==> config.mk <==
export PLATFORM = ihp-sg13g2
export DESIGN_NAME = char_ram_writer
export DESIGN_NICKNAME = d
export VERILOG_FILES = /design/src/rtl/el_pkg.sv /design/src/rtl/char_ram_writer.sv
export SDC_FILE = /design/constraint.sdc
export NUM_CORES = 1
export LEC_CHECK = 0
export BUFFER_PORTS_ARGS = -buffer_cell sg13g2_buf_2
export CORE_AREA = 18 18 138 117
export DETAILED_ROUTE_END_ITERATION = 7
export DIE_AREA = 0 0 156 135
export GPL_TIMING_DRIVEN = 0
export HOLD_SLACK_MARGIN = 0.05
export MAX_ROUTING_LAYER = Metal4
export PLACE_DENSITY = 0.72
export SYNTH_ARGS = -nofsm -noshare
export SYNTH_HDL_FRONTEND = slang
export SYNTH_SLANG_ARGS = --single-unit
==> constraint.sdc <==
create_clock -name in_main_clock -period 2.9 [get_ports in_main_clock]
set_input_delay 0.435 -clock in_main_clock [delete_from_list [all_inputs] [get_ports in_main_clock]]
set_output_delay 0.435 -clock in_main_clock [all_outputs]
set_load 0.02 [all_outputs]
==> src/rtl/el_pkg.sv <==
`default_nettype none
// ============================================================================
// el_pkg : screen geometry defaults, control codes and FSM encoding shared by
//          the character RAM writer.          Rev 1.0
// ============================================================================
package el_pkg;

  localparam int         COLS_DEFAULT      = 40;
  localparam int         ROWS_DEFAULT      = 32;
  localparam logic [7:0] FILL_CHAR_DEFAULT = 8'h20;

  localparam logic [7:0] LF              = 8'h0A;
  localparam logic [7:0] CR              = 8'h0D;
  localparam logic [7:0] BS              = 8'h08;
  localparam logic [7:0] FF              = 8'h0C;
  localparam logic [7:0] FIRST_PRINTABLE = 8'h20;

  typedef enum logic [1:0] {
    ST_IDLE      = 2'd0,
    ST_WRITE     = 2'd1,
    ST_CLEAR_ROW = 2'd2,
    ST_CLEAR_ALL = 2'd3
  } state_t;

endpackage
`default_nettype wire

==> src/rtl/char_ram_writer.sv <==
`default_nettype none
// ============================================================================
// char_ram_writer : turns a host byte stream into character-RAM writes with
//                   cursor tracking, row clear on new line and full clear.
//                   Rev 1.0
// ============================================================================
module char_ram_writer
  import el_pkg::*;
#(
  parameter int         COLS      = COLS_DEFAULT,
  parameter int         ROWS      = ROWS_DEFAULT,
  parameter logic [7:0] FILL_CHAR = FILL_CHAR_DEFAULT
) (
  input  logic        in_main_clock,
  input  logic        in_reset_n,
  input  logic [7:0]  in_char,
  input  logic        in_valid,
  output logic        out_ready,
  output logic [10:0] out_wr_address,
  output logic [7:0]  out_wr_data,
  output logic        out_wr_en,
  output logic [5:0]  out_cursor_x,
  output logic [4:0]  out_cursor_y,
  output logic        out_busy
);

  localparam logic [5:0]  LAST_COL    = 6'(COLS - 1);
  localparam logic [4:0]  LAST_ROW    = 5'(ROWS - 1);
  localparam logic [10:0] COLS_W      = 11'(COLS);
  localparam logic [10:0] ROW_LAST    = 11'(COLS - 1);
  localparam logic [10:0] SCREEN_LAST = 11'(COLS * ROWS - 1);

  state_t      state_q, state_d;
  logic [10:0] cnt_q, cnt_d;
  logic [5:0]  cur_x_q, cur_x_d;
  logic [4:0]  cur_y_q, cur_y_d;
  logic        wr_en_q, wr_en_d;
  logic [10:0] wr_addr_q, wr_addr_d;
  logic [7:0]  wr_data_q, wr_data_d;

  logic [4:0]  w_next_row;
  logic [10:0] w_row_base;
  logic [10:0] w_next_row_base;
  logic [10:0] w_cell_addr;

  assign w_next_row      = (cur_y_q == LAST_ROW) ? 5'd0 : cur_y_q + 5'd1;
  assign w_row_base      = {6'd0, cur_y_q} * COLS_W;
  assign w_next_row_base = {6'd0, w_next_row} * COLS_W;
  assign w_cell_addr     = w_row_base + {5'd0, cur_x_q};

  always_ff @(posedge in_main_clock) begin
    if (!in_reset_n) begin
      state_q   <= ST_CLEAR_ALL;
      cnt_q     <= '0;
      cur_x_q   <= '0;
      cur_y_q   <= '0;
      wr_en_q   <= 1'b0;
      wr_addr_q <= '0;
      wr_data_q <= '0;
    end else begin
      state_q   <= state_d;
      cnt_q     <= cnt_d;
      cur_x_q   <= cur_x_d;
      cur_y_q   <= cur_y_d;
      wr_en_q   <= wr_en_d;
      wr_addr_q <= wr_addr_d;
      wr_data_q <= wr_data_d;
    end
  end

  // Write port is registered: a cell is loaded onto the port on the edge that
  // enters (or stays in) the state writing it, and the cursor moves on accept.
  always_comb begin
    state_d   = state_q;
    cnt_d     = cnt_q;
    cur_x_d   = cur_x_q;
    cur_y_d   = cur_y_q;
    wr_en_d   = 1'b0;
    wr_addr_d = wr_addr_q;
    wr_data_d = wr_data_q;

    case (state_q)
      ST_IDLE: begin
        if (in_valid) begin
          if (in_char >= FIRST_PRINTABLE) begin
            state_d   = ST_WRITE;
            wr_en_d   = 1'b1;
            wr_addr_d = w_cell_addr;
            wr_data_d = in_char;
            if (cur_x_q < LAST_COL) begin
              cur_x_d = cur_x_q + 6'd1;
            end else begin
              cur_x_d = '0;
              cur_y_d = w_next_row;
            end
          end else begin
            case (in_char)
              LF: begin
                cur_x_d   = '0;
                cur_y_d   = w_next_row;
                state_d   = ST_CLEAR_ROW;
                wr_en_d   = 1'b1;
                wr_addr_d = w_next_row_base;
                wr_data_d = FILL_CHAR;
                cnt_d     = '0;
              end
              CR: cur_x_d = '0;
              BS: begin
                if (cur_x_q != 6'd0) cur_x_d = cur_x_q - 6'd1;
              end
              FF: begin
                state_d   = ST_CLEAR_ALL;
                wr_en_d   = 1'b1;
                wr_addr_d = '0;
                wr_data_d = FILL_CHAR;
                cnt_d     = '0;
              end
              default: ;
            endcase
          end
        end
      end

      ST_WRITE: begin
        // Cursor already advanced; column 0 here means the write wrapped a row.
        if (cur_x_q == 6'd0) begin
          state_d   = ST_CLEAR_ROW;
          wr_en_d   = 1'b1;
          wr_addr_d = w_row_base;
          wr_data_d = FILL_CHAR;
          cnt_d     = '0;
        end else begin
          state_d = ST_IDLE;
        end
      end

      ST_CLEAR_ROW: begin
        if (cnt_q == ROW_LAST) begin
          state_d = ST_IDLE;
        end else begin
          wr_en_d   = 1'b1;
          cnt_d     = cnt_q + 11'd1;
          wr_addr_d = wr_addr_q + 11'd1;
        end
      end

      ST_CLEAR_ALL: begin
        // Coming out of reset nothing is on the port yet, so present cell 0.
        if (!wr_en_q) begin
          wr_en_d   = 1'b1;
          wr_addr_d = '0;
          wr_data_d = FILL_CHAR;
          cnt_d     = '0;
        end else if (cnt_q == SCREEN_LAST) begin
          state_d = ST_IDLE;
          cur_x_d = '0;
          cur_y_d = '0;
        end else begin
          wr_en_d   = 1'b1;
          cnt_d     = cnt_q + 11'd1;
          wr_addr_d = wr_addr_q + 11'd1;
        end
      end

      default: state_d = ST_CLEAR_ALL;
    endcase
  end

  assign out_ready      = (state_q == ST_IDLE);
  assign out_busy       = (state_q != ST_IDLE);
  assign out_wr_en      = wr_en_q;
  assign out_wr_address = wr_addr_q;
  assign out_wr_data    = wr_data_q;
  assign out_cursor_x   = cur_x_q;
  assign out_cursor_y   = cur_y_q;

endmodule
`default_nettype wire
==> results.md, run 1 <==
* Max-fanout violation count at 0
* Seq/Total Area, Yosys at 0.350
* Crit path DAT at roughly 2200 ps
* DRT Metal2 WL at 6.53 mm
* Clock skew at approximately 12 ps
* Via density at between 6 and 7
* CTS Root Cell: buf_4
* Worst skew pair latency at 240 ps
* DRC Markers at 0
* Via Count at 3,719
* Max clock buf depth at 2
* FF+latch count, synth at 44
* Combinational group share of total power at 0.052
* Metal4 Wirelength at 632 um
* Die width at around 160 um
* Fin crit share at 0.710
* Worst path required time at 3000 ps
* Status: finished clean
* Fraction of layout cells with a size suffix above 1 at 0.122
* Diodes inserted at 0
* CP Class: reg2reg
* Pre-antenna DRT Iters at 4
* Main combinational cell family by area after synthesis: simple AND/OR/NAND/NOR gates
* IO Port Bufs at 41
* Total wire length at 13.9 mm
* Area share of and/or/nand/nor cells after synthesis at 0.292
* Reg2Reg Launch Point: out_cursor_x[3]
* Fmax at 486 MHz
* CORE AREA at 0.0113 mm^2
* Clock sinks at 44
* Netlist cell types at 34
* R2r worst-path depth at 13
* Hold depth at 2
* HPWL Detailed at 11.1 mm
* H-Tree Depth at 3
* Hold Buf Count CTS at 0
* Fin nets at 601
* CTS buffer count at 9
* WL/cell at 23.6 um
* Max-cap viol count at 0
* Layout Utilization at 0.636
* Syn. warnings at 1
* Seq pwr share at 0.717
* CP startpoint: out_cursor_x[3]
* Min-Delay Endpoint: out_wr_data[2]
* Area leader, netlist: dfrbpq_1
* Int Pwr at around 950 uW
* Cell Rows at 25
* Final GP Congestion at 0.624
* Grt total ovfl at 0
* Final ANT Viol Nets at 0
* Clk pwr share at 0.231
* VDD IR max at 0.00277 V
* Worst Tran Pin Value at 338 ps
* CP Launch Type: flop
* DR iter-0 viols at 351
* Filler instances at between 600 and 700
* Slew headroom at 0.865
* Pleak at 279 nW
* Ranking of synthesized cells by area: dfrbpq_1, o21ai_1, nand2_1
* Placed cells at 579
* DR WL Metal3 at between 6 and 7 mm
* Reg clk slew, reported paths at about 50 ps
* Area Overhead vs Synth at 16.7%
* Unrepaired setup endpoints after global routing: false
* Post-CTS setup buffers at 0
* Synth Instances at 469
* First-pass GRT wire length at 23.0 mm
* Switching part of the total at 0.166
* Initial core utilization at 0.545
* XOR/XNOR share of the synthesized area at 0.0519
* Avg Cell Area, Syn at approximately 13 um^2
* Complex-gate fraction of the synthesized area at 0.217
* Hold_sp: out_wr_data[2]
* Top routing layer used: Metal4
* Worst-path maximum fanout at 8
* Final TNS setup at 0 ps
* Number of global-route vias before repair at 3,825
* Mapped cell area at roughly 0.0062 mm^2
* R2R Path End: out_wr_address[4]
* Critical Path Sink Type: flop
* Tmin final at roughly 2000 ps
* PwrDens at 159 mW/mm^2
* Top Ports at 44
* Final setup fails at 0
* DIE AREA at 0.0211 mm^2
* Worst R2R Setup Slack at 840 ps
* Initial antenna violation count at 0
* Pin count of the biggest net entering global routing at 9
* Finished Layout Cells at a little under 600
* Mux cell area share after synthesis at 0.0150
* Switch Pwr at 190 uW
* Post_cts resized at 0
* Post-route cell area at roughly 0.007 mm^2
* Slew Limit Fails at 0
* N_taps at 0
* CTS tree: built
* Final hold violations at 0
* Die height at 135 um
* Post-Place Cell Area at around 0.0070 mm^2
* GRT Overall Usage at 0.131
* Hold WC Path Type: reg2reg
* Top-area cell type share of the netlist area at 0.350
how the worst max path moves through the flow:
stage / endpoint / cells past startpoint / slack [ps]
CTS: out_wr_address[4] / 13 / 860
global route: out_wr_address[4] / 13 / 650
global placement: out_cursor_x[4] / 8 / 1130
floorplan: out_wr_address[0] / 10 / 1360
detailed placement: out_wr_address[4] / 14 / 750
finish: out_wr_address[4] / 13 / 840
power by group through the flow:
stage,logic (mW),clock network (mW),registers (mW)
after floorplan,0.0348,0,0.833
after global placement,0.0535,0,0.832
after detailed placement,0.0576,0,0.832
after CTS,0.0580,0.275,0.820
after global routing,0.0664,0.302,0.820
final,0.0591,0.265,0.821
cell usage in the layout (no fill, tap or decap), types with 12 or more instances in the layout:
cell type | synthesis | layout
tiehi | 1 | 44
nand3_1 | 18 | 18
buf_4 | 7 | 16
inv_1 | 17 | 21
xnor2_1 | 12 | 12
o21ai_1 | 59 | 59
a21oi_1 | 41 | 41
a22oi_1 | 22 | 22
nand2_1 | 52 | 52
buf_2 | 9 | 50
buf_1 | 23 | 49
nor2_1 | 51 | 51
dfrbpq_1 | 44 | 44
nor3_1 | 22 | 22
layer usage:
metal,track usage,vias to the layer above
Metal5,-,-
Metal4,0.00221,0
Metal3,0.160,132
Metal2,0.221,1711
Metal1,-,1876
metrics by stage:
stage | setup slack, ps | total power [mW] | hold WS [ps]
after floorplan | 1360 | 0.868 | 282
after global placement | 1130 | 0.885 | 282
after detailed placement | 755 | 0.890 | 286
after CTS | 855 | 1.15 | 299
after global routing | 649 | 1.19 | 325
final | 841 | 1.14 | 298
final cells by class:
type | count | area, um^2 | area share
Multi-Input combinational cell | 368 | 3550 | 0.494
Tie cell | 44 | 319 | 0.0445
Sequential cell | 44 | 2160 | 0.300
Clock inverter | 4 | 21.8 | 0.00303
Inverter | 17 | 92.5 | 0.0129
Buffer | 39 | 350 | 0.0488
Clock buffer | 9 | 131 | 0.0182
Timing Repair Buffer | 67 | 561 | 0.0781
critical path, cell delays in order, from the launching register on:
cell	delay, ps
dfrbpq_1	180
buf_2	90
buf_1	160
nor2_2	160
nand4_1	200
a22oi_1	110
buf_2	140
and3_1	130
buf_4	90
buf_1	150
buf_4	140
buf_1	160
a22oi_1	120
nor2_1	80
Yosys cell counts:
master,count
and3_1,5
nand3_1,18
dfrbpq_1,44
nor2_2,2
nand2b_1,9
nand2b_2,1
a21o_1,6
buf_4,7
a21oi_2,1
tiehi,1
or4_1,1
nor2b_1,4
xor2_1,10
or2_1,3
buf_1,23
a21oi_1,41
nand4_1,10
nor2_1,51
mux2_1,3
nor4_1,4
inv_1,17
and4_1,2
buf_2,9
xnor2_1,12
a22oi_1,22
nor3_1,22
nor3_2,2
a221oi_1,7
o21ai_1,59
nand2_1,52
and2_1,11
mux4_1,1
or3_1,4
nand3b_1,5
kinds of logic (layout without fill, tap and decap cells):
family,after synthesis,after routing
AND/OR/NAND/NOR,206,206
other,1,44
flip-flops,44,44
AO/OA/AOI/OAI,136,136
multiplexers,4,4
XOR/XNOR,22,22
buffers and inverters,56,136
registers in the layout (all words and copies together), names as in the netlist:
name / flops
out_cursor_y: 5
out_wr_data: 8
out_wr_address: 11
state_q: 2
out_cursor_x: 6
out_wr_en: 1
cnt_q: 11
(Power assumes the default switching activity.)
==> run 2: changes to the inputs <==
--- a/config.mk
+++ b/config.mk
@@ -6,13 +6,13 @@
 export NUM_CORES = 1
 export LEC_CHECK = 0
 export BUFFER_PORTS_ARGS = -buffer_cell sg13g2_buf_2
-export CORE_AREA = 18 18 138 117
+export CORE_AREA = 18 18 139 118
 export DETAILED_ROUTE_END_ITERATION = 7
-export DIE_AREA = 0 0 156 135
+export DIE_AREA = 0 0 157 136
 export GPL_TIMING_DRIVEN = 0
 export HOLD_SLACK_MARGIN = 0.05
 export MAX_ROUTING_LAYER = Metal4
-export PLACE_DENSITY = 0.72
+export PLACE_DENSITY = 0.74
 export SYNTH_ARGS = -nofsm -noshare
 export SYNTH_HDL_FRONTEND = slang
 export SYNTH_SLANG_ARGS = --single-unit
==> constraint.sdc (replaced) <==
create_clock -name in_main_clock -period 1.7 [get_ports in_main_clock]
set_input_delay 0.255 -clock in_main_clock [delete_from_list [all_inputs] [get_ports in_main_clock]]
set_output_delay 0.255 -clock in_main_clock [all_outputs]
set_load 0.02 [all_outputs]
==> run 2 against run 1 <==
Sequential share of layout area decreased by 0.43 points; highest routed layer unchanged; final area increased by 1.6%; non-clock buffer count increased by 7; critical endpoint is now out_wr_address[7]; worst setup slack got worse by 760 ps; first-iteration DRC count decreased by 7.1%; critical path depth decreased by 1; wire length increased by 1.2%; via count decreased by 0.13%; clock skew increased by 4.2 ps; flip-flop and latch count unchanged.
==> results.md, run 2 (synthesized netlist as in run 1, its figures left out) <==
* Status: finished clean
* DR iter-0 viols at 326 (-7.1%)
* Fin nets at 608 (+1.2%)
* Worst R2R Setup Slack at 90 ps (-760 ps)
* CORE AREA at 0.0118 mm^2 (+4.8%)
* Worst Tran Pin Value at 371 ps (+33.1 ps)
* Min Hold Slack at 232 ps (-65.5 ps)
* Final GP Congestion at 0.646 (+3.7%)
* Max-fanout violation count at 0 (unchanged)
* Post-route cell area at 0.00730 mm^2 (+1.6%)
* Final TNS setup at 0 ps (unchanged)
* Reg clk slew, reported paths at 60 ps (about the same)
* IO Port Bufs at 41 (unchanged)
* Worst-path maximum fanout at 8 (unchanged)
* Via Count at 3,714 (-0.13%)
* Unrepaired setup endpoints after global routing: false
* HPWL Detailed at 11.1 mm (about the same)
* Via density at 6.20 (-1.3%)
* DIE AREA at 0.0214 mm^2 (+1.4%)
* Number of global-route vias before repair at 3,682 (-3.7%)
* Max-cap viol count at 0 (unchanged)
* Final setup fails at 0 (unchanged)
* Crit path DAT at 1720 ps (-440 ps)
* PwrDens at 269 mW/mm^2 (+69%)
* CP startpoint: state_q[0]
* Most frequent cells in the layout: o21ai_1, buf_2, nand2_1
* Critical Path Sink Type: flop
* WL/cell at 23.6 um (about the same)
* Hold Buf Count CTS at 0 (unchanged)
* CP Class: reg2reg
* Pre-antenna DRT Iters at 5 (+1)
* Worst skew pair latency at 240 ps (about the same)
* DRT Metal2 WL at 6.68 mm (+2.2%)
* Cell Rows at 26 (+4.0%)
* Pleak at 307 nW (+9.9%)
* Slew headroom at 0.852 (-0.0132)
* Critical Path Sink: out_wr_address[7]
* Worst path required time at 1800 ps (-1200 ps)
* Post-Place Cell Area at 0.00703 mm^2 (unchanged)
* Reg2Reg Launch Point: state_q[0]
* Grt total ovfl at 0 (unchanged)
* R2R Path End: out_wr_address[7]
* Clock sinks at 44 (unchanged)
* DRC Markers at 0 (unchanged)
* Combinational group share of total power at 0.052 (about the same)
* Slew Limit Fails at 0 (unchanged)
* Int Pwr at 1.63 mW (+71%)
* Fmax at 619 MHz (+28%)
* CTS Root Cell: buf_4
* Filler instances at 688 (+5.8%)
* H-Tree Depth at 3 (unchanged)
* Switching part of the total at 0.170 (+0.00470)
* Max clock buf depth at 2 (unchanged)
* Initial core utilization at 0.520 (-0.0251)
* Fraction of layout cells with a size suffix above 1 at 0.145 (+0.0236)
* Placed cells at 579 (unchanged)
* First-pass GRT wire length at 22.6 mm (-1.8%)
* Metal4 Wirelength at 811 um (+28%)
* N_taps at 0 (unchanged)
* Die width at 157 um (+0.64%)
* Top Ports at 44 (unchanged)
* Final hold violations at 0 (unchanged)
* Fin crit share at 0.950 (+0.240)
* GRT Overall Usage at 0.128 (-0.00303)
* Pin count of the biggest net entering global routing at 9 (unchanged)
* Initial antenna violation count at 0 (unchanged)
* Tmin final at 1610 ps (-445 ps)
* CTS buffer count at 9 (unchanged)
* Switch Pwr at 334 uW (+76%)
* Area Overhead vs Synth at 18.5%
* Seq pwr share at 0.713 (-0.004)
* R2r worst-path depth at 12 (-1)
* Design Power at 1.96 mW (+72%)
* VDD IR max at 0.00590 V (+110%)
* DR WL Metal3 at 6.63 mm (-2.3%)
* Total wire length at 14.1 mm (+1.2%)
* Diodes inserted at 0 (unchanged)
* Hold WC Path Type: in2reg
* Clk pwr share at 0.235 (+0.004)
* Commonest non-fill, non-tap cell in the layout: o21ai_1
* Finished Layout Cells at 599 (+1.2%)
* CTS tree: built
* Clock skew at 15.9 ps (+4.21 ps)
* Final ANT Viol Nets at 0 (unchanged)
* Die height at 136 um (+0.74%)
* CP Launch Type: flop
## run 2: changes by cell type in the layout (fill, tap and decap cells not counted), sizes merged
cell	change
buf	+7
## run 2: area by class of cell
class	count	area (um^2)	share of cell area
Buffer	38	341	0.0468
Clock buffer	9	131	0.0179
Clock inverter	4	21.8	0.00298
Inverter	17	94.3	0.0129
Multi-Input combinational cell	368	3570	0.489
Sequential cell	44	2160	0.296
Tie cell	44	319	0.0438
Timing Repair Buffer	75	662	0.0908
## run 2: power groups by stage
stage	Sequential, mW	Clock [mW]	Combinational, mW
after floorplan	1.42	0	0.0594
after global placement	1.42	0	0.0907
after detailed placement	1.42	0	0.0984
after CTS	1.40	0.476	0.0989
after global routing	1.40	0.514	0.114
final	1.40	0.461	0.103
## run 2: metrics by stage
| step | setup WS [ps] | utilization |
|---|---|---|
| finish | 85.4 | 0.616 |
| global route | 3.76 | 0.616 |
| CTS | 11.2 | 0.610 |
| detailed placement | -318 | 0.593 |
| global placement | 91.5 | 0.578 |
| floorplan | 300 | - |
## run 2: what timing repair did
action | CTS | global route
resized for setup | 5 | 15
setup endpoints to repair | 22 | 29
pin swaps | 4 | 4
setup buffers | 5 | 3
## run 2: worst min path at each step
stage / start / to / slack [ps] / cells after the start
finish: in_char[4] / out_wr_data[4] / 230 / 3
global route: in_char[4] / out_wr_data[4] / 220 / 3
CTS: in_char[3] / out_wr_data[3] / 220 / 3
detailed placement: out_wr_data[1] / out_wr_data[1] / 290 / 2
global placement: out_wr_data[0] / out_wr_data[0] / 290 / 2
floorplan: cnt_q[5] / cnt_q[5] / 280 / 1
## run 2: worst max-delay path, cell delays in order, from the launching register on
cell and delay, ps:
dfrbpq_1 200, buf_1 100, buf_2 150, nand4_1 160, a22oi_1 120, buf_2 100
and3_1 110, buf_4 100, buf_8 80, buf_4 90, buf_4 110, o21ai_1 70
a21oi_1 90
## run 2: routing by layer
layer,track usage,share of wire,up-vias
Metal2,0.222,0.47,1661
Metal3,0.152,0.47,168
Metal5,-,0,-
Metal1,-,-,1885
Metal4,0.000439,0.057,0
==> run 3: changes to the inputs <==
--- a/config.mk
+++ b/config.mk
@@ -12,7 +12,7 @@
 export GPL_TIMING_DRIVEN = 0
 export HOLD_SLACK_MARGIN = 0.05
 export MAX_ROUTING_LAYER = Metal4
-export PLACE_DENSITY = 0.74
+export PLACE_DENSITY = 0.77
 export SYNTH_ARGS = -nofsm -noshare
 export SYNTH_HDL_FRONTEND = slang
 export SYNTH_SLANG_ARGS = --single-unit
==> run 3 against run 2 <==
Count of clock-buffer cells in the layout unchanged; cell count increased by 0.67%; via count increased by 2.0%; wire length increased by 1.6%; sequential share of layout area decreased by 0.37 points; largest power group unchanged.
==> results.md, run 3 (synthesized netlist as in run 1, its figures left out) <==
* WL/cell at 23.8 um (+0.95%)
* Slew headroom at 0.844 (-0.00766)
* Final hold violations at 0 (unchanged)
* Worst R2R Setup Slack at 90 ps (about the same)
* Hold Buf Count CTS at 0 (unchanged)
* Fin nets at 612 (+0.66%)
* Final GP Congestion at 0.662 (+2.5%)
* WP depth at 14 (+2)
* Area Overhead vs Synth at 20.3%
* PwrDens at 265 mW/mm^2 (-1.7%)
* Number of global-route vias before repair at 3,743 (+1.7%)
* Crit path DAT at 1720 ps (about the same)
* Reg clk slew, reported paths at 60 ps (about the same)
* VDD IR max at 0.00368 V (-38%)
* IO Port Bufs at 41 (unchanged)
* Finished Layout Cells at 603 (+0.67%)
* Tmin final at 1610 ps (-5.76 ps)
* Via Count at 3,789 (+2.0%)
* CP max stage delay at 210 ps (about the same)
* Final ANT Viol Nets at 0 (unchanged)
* GRT Overall Usage at 0.131 (+0.00331)
* CTS tree: built
* Worst skew pair latency at 240 ps (about the same)
* CP Launch Type: flop
* Critical Path Sink Type: flop
* Fmax at 622 MHz (+0.36%)
* CTS Root Cell: buf_4
* CORE AREA at 0.0118 mm^2 (unchanged)
* Worst Path Buf+Inv at 8 (+1)
* R2r worst-path depth at 14 (+2)
* Worst setup margin at 91.2 ps (+5.76 ps)
* Worst-path maximum fanout at 8 (unchanged)
* Status: finished clean
* Clock skew at 14.1 ps (-1.81 ps)
* Pre-antenna DRT Iters at 5 (unchanged)
* Cell Rows at 26 (unchanged)
* DRC Markers at 0 (unchanged)
* Worst slack at placement at -318 ps (+0.426 ps)
* Initial antenna violation count at 0 (unchanged)
* CTS buffer count at 9 (unchanged)
* First-pass GRT wire length at 23.1 mm (+2.1%)
* H-Tree Depth at 3 (unchanged)
* Min Hold Slack at 232 ps (-0.590 ps)
* Top Ports at 44 (unchanged)
* Delay-heaviest family, CP: buffers and inverters
* Via density at 6.28 (+1.3%)
* Critical Path Most Common Cell: buf_1
* Grt total ovfl at 0 (unchanged)
* Most frequent cells in the layout: o21ai_1, buf_1, nand2_1
* Clock sinks at 44 (unchanged)
* Slew Limit Fails at 0 (unchanged)
* Slowest-stage cell, CP: dfrbpq_2
* Diodes inserted at 0 (unchanged)
* Fin crit share at 0.946 (-0.00339)
* Initial core utilization at 0.520 (unchanged)
* N_taps at 0 (unchanged)
* Worst path required time at 1810 ps (about the same)
* DR iter-0 viols at 332 (+1.8%)
* Max clock buf depth at 2 (unchanged)
* Fraction of layout cells with a size suffix above 1 at 0.146 (+0.000695)
* Worst Tran Pin Value at 390 ps (+19.2 ps)
* Max-fanout violation count at 0 (unchanged)
* Hold WC Path Type: in2reg
* Placed cells at 579 (unchanged)
* DIE AREA at 0.0214 mm^2 (unchanged)
* Die width at 157 um (unchanged)
* Final setup fails at 0 (unchanged)
* Pleak at 307 nW (+0.25%)
* CP Class: reg2reg
* Max-cap viol count at 0 (unchanged)
* HPWL Detailed at 10.9 mm (-1.4%)
* Total wire length at 14.3 mm (+1.6%)
* Pin count of the biggest net entering global routing at 9 (unchanged)
* Commonest non-fill, non-tap cell in the layout: o21ai_1
* Hold depth at 3 (unchanged)
* Die height at 136 um (unchanged)
* CP cell instances: buf_8, nor3_2, nand4_1, buf_1, buf_1, buf_1, buf_1, buf_1, nand3_1, a21oi_2, buf_4, buf_4, o21ai_1, o21ai_1
* Layout Utilization at 0.625 (+0.00889)
-- run 3: final cells by class --
class / count / area [um^2]
clock buffers: 9 / 131
inverters: 17 / 94.3
multi-input cells: 368 / 3570
fillers: 672 / 4440
tie cells: 44 / 319
plain buffers: 37 / 359
clock inverters: 4 / 21.8
repair buffers: 80 / 746
flip-flops and latches: 44 / 2160
-- run 3: path summary, 6_finish.rpt --
path | end | from
worst max register to register | cnt_q[3] | out_cursor_x[2]
worst min-delay path | out_wr_data[4] | in_char[4]
worst min register to register | out_wr_data[1] | out_wr_data[1]
worst max-delay path | cnt_q[3] | out_cursor_x[2]
-- run 3: report_power, final --
part           internal [mW]  total [mW]  switching (mW)
Combinational         0.0320       0.104          0.0717
Clock                  0.202       0.453           0.251
Sequential              1.40        1.40         0.00584
Total                   1.63        1.96           0.329
-- run 3: worst min-delay path: cells and delay by family --
kind            cells  cell delay, ps
buf+inv             1              70
compound gates      1              60
simple gates        1              40
-- run 3: what timing repair did --
item / CTS / global route
endpoints found under the setup margin: 25 / 34
setup buffers: 9 / 4
pin swaps: 4 / 4
resized for setup: 8 / 23
-- run 3: metal layers --
layer | up-vias | wire length [um] | track usage
Metal1 | 1904 | - | -
Metal2 | 1695 | 6670 | 0.225
Metal3 | 190 | 6840 | 0.156
Metal4 | 0 | 832 | 0.00329
Metal5 | - | 0 | -
-- run 3: through the flow --
stage	total power, mW	area, um^2	setup TNS (ps)
2_1_floorplan	1.48	6470	0
3_3_place_gp	1.51	6840	0
3_5_place_dp	1.52	7030	-2570
4_1_cts	1.97	7270	0
5_1_grt	2.03	7400	-5.88
6_report	1.96	7400	0
